[src/rtl/csa_resolve_16b.sv]
// Digit-serial carry-propagate resolver: turns a CSA (sum, carry) pair into s + 2*carry.
// Optional overflow flag output is enabled by defining CSA_RESOLVE_OVF_EN.
module csa_resolve_16b #(
    parameter int unsigned WIDTH = 16,
    parameter int unsigned CHUNK = 4
) (
    input  logic             clk,
    input  logic             rst,
    input  logic             in_valid,
    output logic             in_ready,
    input  logic [WIDTH-1:0] s,
    input  logic [WIDTH-1:0] carry,
    output logic             out_valid,
    input  logic             out_ready,
    output logic [WIDTH+1:0] result
`ifdef CSA_RESOLVE_OVF_EN
    ,
    output logic             ovf
`endif
);

    localparam int unsigned RW     = WIDTH + 2;
    localparam int unsigned NCHUNK = (RW + CHUNK - 1) / CHUNK;
    localparam int unsigned PW     = NCHUNK * CHUNK;
    localparam int unsigned IW     = (NCHUNK > 1) ? $clog2(NCHUNK) : 1;

    typedef enum logic [1:0] {
        StIdle,
        StBusy,
        StDone
    } state_e;

    state_e          state_q, state_d;
    logic [PW-1:0]   opa_q, opa_d;
    logic [PW-1:0]   opb_q, opb_d;
    logic [PW-1:0]   res_q, res_d;
    logic            cy_q, cy_d;
    logic [IW-1:0]   idx_q, idx_d;
    logic [CHUNK:0]  chunk_sum;
    logic [31:0]     base;
    logic            last_chunk;

    assign last_chunk = (idx_q == IW'(NCHUNK - 1));

    always_comb begin
        state_d   = state_q;
        opa_d     = opa_q;
        opb_d     = opb_q;
        res_d     = res_q;
        cy_d      = cy_q;
        idx_d     = idx_q;
        in_ready  = 1'b0;
        out_valid = 1'b0;
        base      = 32'(idx_q) * CHUNK;
        chunk_sum = {1'b0, opa_q[CHUNK-1:0]} + {1'b0, opb_q[CHUNK-1:0]}
                  + {{CHUNK{1'b0}}, cy_q};

        unique case (state_q)
            StIdle: begin
                in_ready = 1'b1;
                if (in_valid) begin
                    opa_d   = PW'(s);
                    opb_d   = PW'({carry, 1'b0});
                    cy_d    = 1'b0;
                    idx_d   = '0;
                    state_d = StBusy;
                end
            end
            StBusy: begin
                res_d[base +: CHUNK] = chunk_sum[CHUNK-1:0];
                cy_d  = chunk_sum[CHUNK];
                opa_d = opa_q >> CHUNK;
                opb_d = opb_q >> CHUNK;
                idx_d = idx_q + 1'b1;
                // The final carry-out cannot be set: 3*(2^WIDTH-1) fits in WIDTH+2 bits.
                if (last_chunk) begin
                    state_d = StDone;
                end
            end
            StDone: begin
                out_valid = 1'b1;
                if (out_ready) begin
                    state_d = StIdle;
                end
            end
            default: begin
                state_d = StIdle;
            end
        endcase
    end

    always_ff @(posedge clk) begin
        if (rst) begin
            state_q <= StIdle;
            opa_q   <= '0;
            opb_q   <= '0;
            res_q   <= '0;
            cy_q    <= 1'b0;
            idx_q   <= '0;
        end else begin
            state_q <= state_d;
            opa_q   <= opa_d;
            opb_q   <= opb_d;
            res_q   <= res_d;
            cy_q    <= cy_d;
            idx_q   <= idx_d;
        end
    end

    assign result = res_q[RW-1:0];

    // Padding bits above WIDTH+1 always stay zero and are not exported.
    if (PW > RW) begin : gen_pad
        logic unused_pad;
        assign unused_pad = ^res_q[PW-1:RW];
    end

`ifdef CSA_RESOLVE_OVF_EN
    logic ovf_q, ovf_d;

    always_comb begin
        ovf_d = ovf_q;
        if (state_q == StBusy && last_chunk) begin
            ovf_d = |res_d[RW-1:WIDTH];
        end
    end

    always_ff @(posedge clk) begin
        if (rst) begin
            ovf_q <= 1'b0;
        end else begin
            ovf_q <= ovf_d;
        end
    end

    assign ovf = ovf_q;
`endif

endmodule

[config.mk]
export PLATFORM = asap7
export DESIGN_NAME = csa_resolve_16b
export DESIGN_NICKNAME = d
export VERILOG_FILES = /design/src/rtl/csa_resolve_16b.sv
export SDC_FILE = /design/constraint.sdc
export NUM_CORES = 1
export LEC_CHECK = 0
export BUFFER_PORTS_ARGS = -buffer_cell BUFx2_ASAP7_75t_R
export CAP_MARGIN = 20
export CORE_MARGIN = 1.5
export CORE_UTILIZATION = 60
export CORNER = TC
export CTS_CLUSTER_DIAMETER = 40
export DETAILED_ROUTE_END_ITERATION = 8
export PLACE_DENSITY = 0.95
export SKIP_LAST_GASP = 1
export SLEW_MARGIN = 20
export SYNTH_ARGS = -nofsm -noshare
export SYNTH_HDL_FRONTEND = slang
export SYNTH_SLANG_ARGS = --single-unit
[constraint.sdc]
# times in ps, capacitances in fF
create_clock -name clk -period 745 [get_ports clk]
set_clock_uncertainty 10 [all_clocks]
set_input_delay 149 -clock clk [delete_from_list [all_inputs] [get_ports clk]]
set_output_delay 149 -clock clk [all_outputs]
set_load 1 [all_outputs]
==> impl_metrics.py, run 1 <==
metrics = {
    "floorplanning": {
        "floorplan.initialDensity": 0.633,
        "ioPinCount": 56,
        "die_height_um": 11.2,
        "fp.dieArea_sq_um": 126,
        "core_region_area_sq_um": 63.8,
        "horizontal_die_dimension_um": 11.2,
        "core.rowCount": 29,
    },
    "global_routing": {
        "grt.m4_usage": 0.0453,
        "via_count_of_the_first_global_routing_pass": 2654,
        "pin_count_of_the_biggest_net_entering_global_routing": 33,
        "use_m2": 0.153,
        "grt.busiest_layer": "M2",
        "grt_pass1_wl_um": 1200,
        "globalRouteOverflowTotal": 0,
        "globalRouteTotalUtil": 0.0738,
        "grt_util_m3": 0.137,
    },
    "pwr": {
        "power_report.internal_total_mw": 0.149,
        "pwr_density_cell_nw_per_um2": 4450,
        "share_comb_of_total_power": 0.162,
        "p_sw_frac": 0.266,
        "p_sw_mw": 0.0542,
        "power_frac_clock": 0.335,
        "power_frac_seq": 0.503,
        "peakVddDrop_uv": 1260,
        "p_leak_nw": 36.8,
    },
    "synth": {
        "synthTopCellsByArea": "DFFHQNx1_ASAP7_75t_R, OA211x2_ASAP7_75t_R, AOI211x1_ASAP7_75t_R",
        "synth_warnings": 1,
        "synth-seq-area-share": 0.411,
        "postSynthCellCount": 286,
        "most_frequent_cell_after_synthesis": "DFFHQNx1_ASAP7_75t_R",
        "synth.largest_area_cell": "DFFHQNx1_ASAP7_75t_R",
        "synth_area_per_cell_sq_um": 0.141,
        "synth_largest_type_area_fraction": 0.411,
        "syn_area_sq_um": 40.4,
        "postSynth.topFlopCell": "DFFHQNx1_ASAP7_75t_R",
        "synth.cells.most_frequent": "DFFHQNx1_ASAP7_75t_R, OA211x2_ASAP7_75t_R, INVx1_ASAP7_75t_R, OAI21x1_ASAP7_75t_R, AOI211x1_ASAP7_75t_R",
        "async_reset_ff_frac": 0,
        "netlist-cell-type-count": 32,
        "postSynthNetCount": 325,
        "flops_latches_synth": 57,
    },
    "cts": {
        "cts_tree": "done",
        "clock_sinks": 57,
        "clock_tree.htree_level_count": 3,
        "worstSkewPairLatency_ps": 61,
        "postCtsSetupRepairBufs": 0,
        "cts_max_path_buffers": 2,
        "cts-resized-gates": 0,
        "cts_hold_buffers": 0,
        "clockRootBuffer": "BUFx2_ASAP7_75t_R",
        "inserted_clock_buffers": 9,
        "clk_pin_slew_ps": 29,
    },
    "min_path": {
        "worst_hold_path_type": "reg -> reg",
    },
    "setup_path": {
        "worst-path-stages": 3,
        "crit_chain": "BUFx3 -> AND2x2 -> BUFx2",
        "critical_path.endpoint_type": "output pin",
        "critPathBufInv": 2,
        "r2r_setup_slack_ps": 385,
        "setup.worst_path.end": "in_ready",
        "cp.arrival_ps": 322,
        "r2r-start": "state_q[0]$_SDFFE_PP0P_",
        "r2r-end": "idx_q[2]$_SDFFE_PP0P_",
        "worstRegToRegCells": 4,
        "cpMaxStageDelayCell": "DFFHQNx1_ASAP7_75t_R",
        "slowest_delay_ps": 123,
        "crit_path_max_fanout": 18,
        "critical-path-top-delay-family": "flip-flops",
        "worstSetupPathType": "reg -> out",
        "critPathLaunchType": "flip-flop",
        "critical_path.startpoint": "state_q[0]$_SDFFE_PP0P_",
        "cp_data_required_time_ps": 586,
    },
    "timing": {
        "final.min_clock_period_ps": 481,
        "timing_worst_slew_pin_value_ps": 195,
        "maxClockFrequency_mhz": 2080,
        "grt_setup_unrepaired": "false",
        "final_hold_viol_count": 0,
        "finalMaxSlewViolations": 0,
        "timing.slew.headroom": 0.390,
        "layout_worst_path_cycle_share": 0.646,
        "fin_tns_setup_ps": 0,
        "setup_violations": 0,
    },
    "layout": {
        "antenna_cells_inserted": 0,
        "area_delta_synth_final_pct": 13.1,
        "num-nets-final": 368,
        "post_route_cells_drive_above_1_share": 0.422,
        "finalCoreUtilization": 0.716,
    },
    "placed_design": {
        "buffer_ports.inserted": 55,
        "gpl.final_weighted_congestion": 0.519,
        "dp.final_hpwl_um": 516,
    },
    "outcome": {
        "outcome": "finished clean",
    },
    "detailed_routing": {
        "drt_first_pass_iters": 3,
        "drtIter0Drc": 97,
        "vias_per_cell": 7.02,
        "route.detailed.drc": 0,
        "route.final.wire_length_um": 714,
        "via_count": 2751,
        "drt.antenna.violating_nets": 0,
        "wl_per_cell_um": 1.82,
    },
    "flow_run": {
        "drv_cap": 0,
    },
}
cells by family (layout without fill, tap and decap cells):
| group | count (synthesis) | count (layout) | synth area share |
|---|---|---|---|
| and+or+nand+nor | 52 | 52 | 0.119 |
| adders and majority gates | 5 | 5 | 0.0216 |
| buffers and inverters | 62 | 110 | 0.0966 |
| DFF | 57 | 57 | 0.411 |
| AOI/OAI and AO/OA | 108 | 108 | 0.344 |
| xor gates and xnor gates | 2 | 2 | 0.00793 |
power by group through the flow:
stage | Clock (mW) | Combinational (mW) | Sequential [mW]
floorplan | 0 | 0.0277 | 0.105
global route | 0.0717 | 0.0348 | 0.103
global placement | 0 | 0.0324 | 0.106
finish | 0.0682 | 0.0331 | 0.102
CTS | 0.0681 | 0.0331 | 0.102
detailed placement | 0 | 0.0330 | 0.106
metrics by stage:
stage	total power [mW]	instances	instance area [sq um]	setup WS (ps)	hold slack (ps)
final	0.204	392	45.7	264	46.3
after global routing	0.209	392	45.7	252	48.7
after floorplan	0.133	286	40.4	432	45.4
after detailed placement	0.139	376	44.1	300	47.2
after CTS	0.204	392	45.7	264	47.2
after global placement	0.138	376	44.1	304	47.1
layer usage:
| layer | vias up | share of wire | wire, um |
|---|---|---|---|
| M5 | 0 | 0.038 | 27 |
| M7 | - | 0 | 0 |
| M4 | 31 | 0.11 | 80 |
| M6 | 0 | 0 | 0 |
| M3 | 158 | 0.47 | 333 |
| M2 | 1470 | 0.38 | 272 |
| M1 | 1092 | - | - |
flip-flops by register name, summed over array words and instances, names as in the netlist:
register,cells
state_q,2
res_q,18
cy_q,1
opa_q,16
idx_q,3
opb_q,17
how the worst min path moves through the flow:
| stage | start | depth (start not counted) | to |
|---|---|---|---|
| 6_report | opb_q[5]$_SDFFE_PP0P_ | 1 | opb_q[5]$_SDFFE_PP0P_ |
| 5_1_grt | opa_q[5]$_SDFFE_PP0P_ | 1 | opa_q[5]$_SDFFE_PP0P_ |
| 4_1_cts | opb_q[5]$_SDFFE_PP0P_ | 1 | opb_q[5]$_SDFFE_PP0P_ |
| 3_5_place_dp | opb_q[5]$_SDFFE_PP0P_ | 1 | opb_q[5]$_SDFFE_PP0P_ |
| 3_3_place_gp | opa_q[10]$_SDFFE_PP0P_ | 1 | opa_q[10]$_SDFFE_PP0P_ |
| 2_1_floorplan | opa_q[10]$_SDFFE_PP0P_ | 1 | opa_q[10]$_SDFFE_PP0P_ |
cells in the final DEF (no fill, tap or decap):
cell type             instances
AND2x2_ASAP7_75t_R           14
BUFx4f_ASAP7_75t_R            2
DFFHQNx1_ASAP7_75t_R         57
NAND2x2_ASAP7_75t_R           1
OA211x2_ASAP7_75t_R          39
OAI22x1_ASAP7_75t_R           2
OA21x2_ASAP7_75t_R            7
MAJx2_ASAP7_75t_R             2
OR2x2_ASAP7_75t_R             1
OR4x1_ASAP7_75t_R             4
AND3x1_ASAP7_75t_R            1
OR3x1_ASAP7_75t_R             6
OAI21x1_ASAP7_75t_R          25
NAND3x1_ASAP7_75t_R           1
INVx2_ASAP7_75t_R             1
INVx4_ASAP7_75t_R             1
XOR2x2_ASAP7_75t_R            1
AO32x1_ASAP7_75t_R            8
BUFx2_ASAP7_75t_R            66
AOI21x1_ASAP7_75t_R           2
AO21x1_ASAP7_75t_R            1
AOI211x1_ASAP7_75t_R         24
BUFx10_ASAP7_75t_R            3
BUFx3_ASAP7_75t_R             2
XNOR2x2_ASAP7_75t_R           1
NOR2x1_ASAP7_75t_R            4
INVx1_ASAP7_75t_R            35
AND5x1_ASAP7_75t_R            1
OR5x1_ASAP7_75t_R             1
FAx1_ASAP7_75t_R              3
NAND2x1_ASAP7_75t_R          18
cell type report:
class	count	area (sq um)
multi-input combinational	167	19.9
fill	305	18.1
sequential	57	16.6
timing repair buffer	57	4.18
tap	58	1.69
inverter	37	1.68
clock buffer	16	1.65
Note: power is estimated with default switching activity, not from simulation.
==> inputs of run 2 (changes only) <==
Settings changed: CORE_UTILIZATION 60 to 56, PLACE_DENSITY 0.95 to 0.92.
Clock period 745 ps to 500 ps, I/O delays scaled along.
==> impl_metrics.py, run 2 (synthesis results as in run 1) <==
metrics = {
    "setup_path": {
        "critPathLaunchType": "flip-flop",
        "worstSetupPathType": "reg -> out",
        "slowest_delay_ps": 83,
        "crit_chain": "BUFx3 -> AND2x2 -> BUFx2",
        "crit_path_max_fanout": 26,
        "cp_data_required_time_ps": 390,
        "cpMaxStageDelayCell": "DFFHQNx1_ASAP7_75t_R",
        "r2r_setup_slack_ps": 185,
        "critical_path.endpoint_type": "output pin",
        "cp.arrival_ps": 283,
    },
    "timing": {
        "grt_setup_unrepaired": "false",
        "fin_tns_setup_ps": 0,
        "maxClockFrequency_mhz": 2550,
        "final.min_clock_period_ps": 393,
        "timing_worst_slew_pin_value_ps": 200,
        "setup_violations": 0,
        "final_hold_viol_count": 0,
        "finalMaxSlewViolations": 0,
        "layout_worst_path_cycle_share": 0.785,
        "timing.slew.headroom": 0.376,
    },
    "pwr": {
        "p_leak_nw": 37.2,
        "p_total_mw": 0.314,
        "peakVddDrop_uv": 1930,
        "pwr_density_cell_nw_per_um2": 6820,
    },
    "placed_design": {
        "gpl.final_weighted_congestion": 0.520,
        "buffer_ports.inserted": 55,
        "dp.final_hpwl_um": 517,
        "cell_area_reported_after_detailed_placement_sq_um": 44.2,
        "dp.cells": 380,
    },
    "detailed_routing": {
        "m2Wirelength_um": 279,
        "drtIter0Drc": 210,
        "wl_m4_um": 92,
        "drt_first_pass_iters": 4,
        "route.detailed.drc": 0,
        "via_count": 2748,
        "wl_m3_um": 339,
        "wl_per_cell_um": 1.87,
        "drt.antenna.violating_nets": 0,
        "vias_per_cell": 6.94,
        "route.final.wire_length_um": 740,
    },
    "cts": {
        "inserted_clock_buffers": 9,
        "cts-resized-gates": 0,
        "worstSkewPairLatency_ps": 63,
        "cts_tree": "done",
        "cts_hold_buffers": 0,
        "clockRootBuffer": "BUFx2_ASAP7_75t_R",
        "clock_tree.htree_level_count": 3,
        "cts_max_path_buffers": 2,
        "clk_pin_slew_ps": 30,
        "postCtsSetupRepairBufs": 0,
        "clock_sinks": 57,
    },
    "layout": {
        "final_design_area_no_fill_sq_um": 46.0,
        "area_delta_synth_final_pct": 13.8,
        "finalCoreUtilization": 0.649,
        "final_cells": 396,
        "layout_commonest_cell": "BUFx2_ASAP7_75t_R",
        "largest_register_ff_count": 18,
        "most_flops_register": "res_q",
        "post_route_cells_drive_above_1_share": 0.422,
        "final_cell_mix": "BUFx2_ASAP7_75t_R, DFFHQNx1_ASAP7_75t_R, OA211x2_ASAP7_75t_R, INVx1_ASAP7_75t_R, OAI21x1_ASAP7_75t_R",
        "num-nets-final": 368,
        "largest_registers": "res_q (18), opb_q (17), opa_q (16)",
        "antenna_cells_inserted": 0,
    },
    "floorplanning": {
        "ioPinCount": 56,
        "fp.dieArea_sq_um": 132,
        "core.rowCount": 31,
        "floorplan.initialDensity": 0.570,
        "core_region_area_sq_um": 71.0,
        "horizontal_die_dimension_um": 11.5,
        "die_height_um": 11.5,
    },
    "global_routing": {
        "grt_pass1_wl_um": 1200,
        "globalRouteTotalUtil": 0.0685,
        "via_count_of_the_first_global_routing_pass": 2609,
        "pin_count_of_the_biggest_net_entering_global_routing": 32,
        "globalRouteOverflowTotal": 0,
    },
    "flow_run": {
        "drv_cap": 0,
    },
    "outcome": {
        "outcome": "finished clean",
    },
    "min_path": {
        "worst_hold_path_type": "reg -> reg",
    },
}
[run 2: cell count changes in the layout (fill, tap and decap cells not counted)]
cell                change
BUFx10_ASAP7_75t_R      +2
BUFx2_ASAP7_75t_R       -2
BUFx4f_ASAP7_75t_R      -2
INVx3_ASAP7_75t_R       +2
[run 2: area by class of cell]
| type | count | area [sq um] |
|---|---|---|
| clock buffers | 14 | 1.68 |
| clock inverters | 2 | 0.146 |
| fillers | 346 | 24.9 |
| inverters | 37 | 1.68 |
| multi-input cells | 167 | 19.9 |
| flip-flops and latches | 57 | 16.6 |
| well taps | 62 | 1.81 |
| repair buffers | 57 | 4.18 |
[run 2: path summary, 6_finish.rpt]
kind	startpoint	to	depth (start not counted)
setup reg to reg	opb_q[0]$_SDFFE_PP0P_	res_q[15]$_SDFFE_PP0P_	8
hold reg to reg	opa_q[9]$_SDFFE_PP0P_	opa_q[9]$_SDFFE_PP0P_	1
hold / removal	opa_q[9]$_SDFFE_PP0P_	opa_q[9]$_SDFFE_PP0P_	1
setup / recovery	state_q[0]$_SDFFE_PP0P_	in_ready	3
[run 2: routing by layer]
layer,vias up,global-route usage,part of all wire
M1,1092,-,-
M2,1470,0.149,0.38
M3,161,0.125,0.46
M4,25,0.0357,0.12
M5,0,0.0291,0.039
M6,0,0,0
M7,-,0,0
[run 2: worst max-delay path: cells and delay by family, from the launching register on]
family,cells,cell delay [ps]
buf+inv,2,86
simple gates,1,48
flops,1,83
[run 2: metrics by stage]
step	setup WS (ps)	hold slack, ps
2_1_floorplan	205	45.4
3_3_place_gp	109	47.1
3_5_place_dp	103	47.0
4_1_cts	104	47.0
5_1_grt	96.9	46.0
6_report	107	46.5
[run 2: power by group]
part	leakage (nW)	switching [mW]	internal, mW
clock network	2.30	0.0512	0.0611
registers	12.7	0.00667	0.145
logic	22.1	0.0265	0.0237
total	37.2	0.0844	0.230
==> inputs of run 3 (changes only) <==
Clock period 500 ps to 390 ps, I/O delays scaled along.
==> impl_metrics.py, run 3 (synthesis results as in run 1) <==
metrics = {
    "outcome": {
        "outcome": "finished clean",
    },
    "setup_path": {
        "critPathLaunchType": "flip-flop",
        "cp_data_required_time_ps": 302,
        "cp.arrival_ps": 229,
        "critical_path.endpoint_type": "output pin",
        "crit_path_max_fanout": 9,
        "worstSetupPathType": "reg -> out",
    },
    "global_routing": {
        "globalRouteOverflowTotal": 0,
        "pin_count_of_the_biggest_net_entering_global_routing": 31,
        "grt_pass1_wl_um": 1250,
        "globalRouteTotalUtil": 0.0720,
        "via_count_of_the_first_global_routing_pass": 2661,
    },
    "cts": {
        "postCtsSetupRepairBufs": 0,
        "inserted_clock_buffers": 9,
        "cts_tree": "done",
        "worstSkewPairLatency_ps": 62,
        "clock_sinks": 57,
        "cts_hold_buffers": 0,
        "clock_tree.htree_level_count": 3,
        "cts-resized-gates": 0,
        "cts_max_path_buffers": 2,
        "clk_pin_slew_ps": 28,
        "clockRootBuffer": "BUFx2_ASAP7_75t_R",
    },
    "timing": {
        "final_hold_viol_count": 0,
        "fin_tns_setup_ps": 0,
        "finalMaxSlewViolations": 0,
        "layout_worst_path_cycle_share": 0.813,
        "timing_worst_slew_pin_value_ps": 185,
        "timing.slew.headroom": 0.423,
        "final.hold.worst_slack_ps": 28.1,
        "setup_violations": 0,
        "maxClockFrequency_mhz": 3150,
        "final.min_clock_period_ps": 317,
        "grt_setup_unrepaired": "false",
    },
    "layout": {
        "post_route_cells_drive_above_1_share": 0.429,
        "largest_register_ff_count": 18,
        "most_flops_register": "res_q",
        "final_cell_mix": "BUFx2_ASAP7_75t_R, DFFHQNx1_ASAP7_75t_R, OA211x2_ASAP7_75t_R, INVx1_ASAP7_75t_R, OAI21x1_ASAP7_75t_R",
        "largest_registers": "res_q (18), opb_q (17), opa_q (16)",
        "final-seq-area_sq_um": 16.6,
        "layout_commonest_cell": "BUFx2_ASAP7_75t_R",
        "area_delta_synth_final_pct": 13.8,
        "multi_input_comb_area_sq_um": 19.9,
        "num-nets-final": 372,
        "n_fill_cell": 366,
        "antenna_cells_inserted": 0,
    },
    "flow_run": {
        "drv_cap": 0,
    },
    "floorplanning": {
        "die_height_um": 11.5,
        "core_region_area_sq_um": 71.0,
        "core.rowCount": 31,
        "horizontal_die_dimension_um": 11.5,
        "fp.dieArea_sq_um": 132,
        "floorplan.initialDensity": 0.570,
        "ioPinCount": 56,
    },
    "detailed_routing": {
        "vias_per_cell": 6.89,
        "drtIter0Drc": 95,
        "route.final.wire_length_um": 758,
        "drt.antenna.violating_nets": 0,
        "via_count": 2757,
        "drt_first_pass_iters": 4,
        "wl_per_cell_um": 1.90,
        "route.detailed.drc": 0,
    },
    "placed_design": {
        "gpl.final_weighted_congestion": 0.521,
        "buffer_ports.inserted": 55,
        "dp.final_hpwl_um": 545,
    },
    "min_path": {
        "worst_hold_path_type": "in -> reg",
    },
    "pwr": {
        "pwr_density_cell_nw_per_um2": 8220,
        "p_leak_nw": 37.1,
        "peakVddDrop_uv": 2120,
    },
}
run 3: changes by cell type in the layout (fill, tap and decap cells not counted), sizes merged:
cell | before | now
INV | 39 | 38
BUF | 71 | 76
run 3: path summary, 6_finish.rpt:
| check | end | startpoint | slack (ps) | cells after the start |
|---|---|---|---|---|
| max | in_ready | state_q[1]$_SDFFE_PP0P_ | 73 | 2 |
| min | state_q[1]$_SDFFE_PP0P_ | out_ready | 28 | 3 |
| max reg2reg | res_q[11]$_SDFFE_PP0P_ | opb_q[0]$_SDFFE_PP0P_ | 81 | 8 |
| min reg2reg | opa_q[10]$_SDFFE_PP0P_ | opa_q[10]$_SDFFE_PP0P_ | 47 | 1 |
run 3: cell type report:
cell class	instances	area share
multi-input cells	167	0.433
flip-flops and latches	57	0.361
repair buffers	61	0.0985
well taps	62	0.0393
inverters	37	0.0364
clock buffers	15	0.0304
clock inverters	1	0.00158
run 3: worst max-delay path, cell delays in order, from the launching register on:
cell	delay [ps]
DFFHQNx1_ASAP7_75t_R	89
AND2x2_ASAP7_75t_R	50
BUFx2_ASAP7_75t_R	27
run 3: power by group:
group          switching [mW]  internal, mW  total, mW
Clock                  0.0615        0.0573      0.119
Sequential            0.00843         0.186      0.194
Combinational          0.0342        0.0310     0.0653
run 3: per-layer routing:
metal  wire [um]  global-route usage
M2           273               0.146
M3           361               0.135
M4            98              0.0490
M5            25              0.0248
M6             0                   0
M7             0                   0
run 3: stage by stage:
stage	setup slack (ps)	instance area, sq um	util	instances	total power [mW]
detailed placement	84.9	44.6	0.628	384	0.267
global route	63.9	46.0	0.649	400	0.389
global placement	89.1	44.6	0.628	384	0.265
floorplan	94.6	40.4	-	286	0.253
CTS	74.6	46.0	0.649	400	0.379
finish	72.8	46.0	0.649	400	0.378
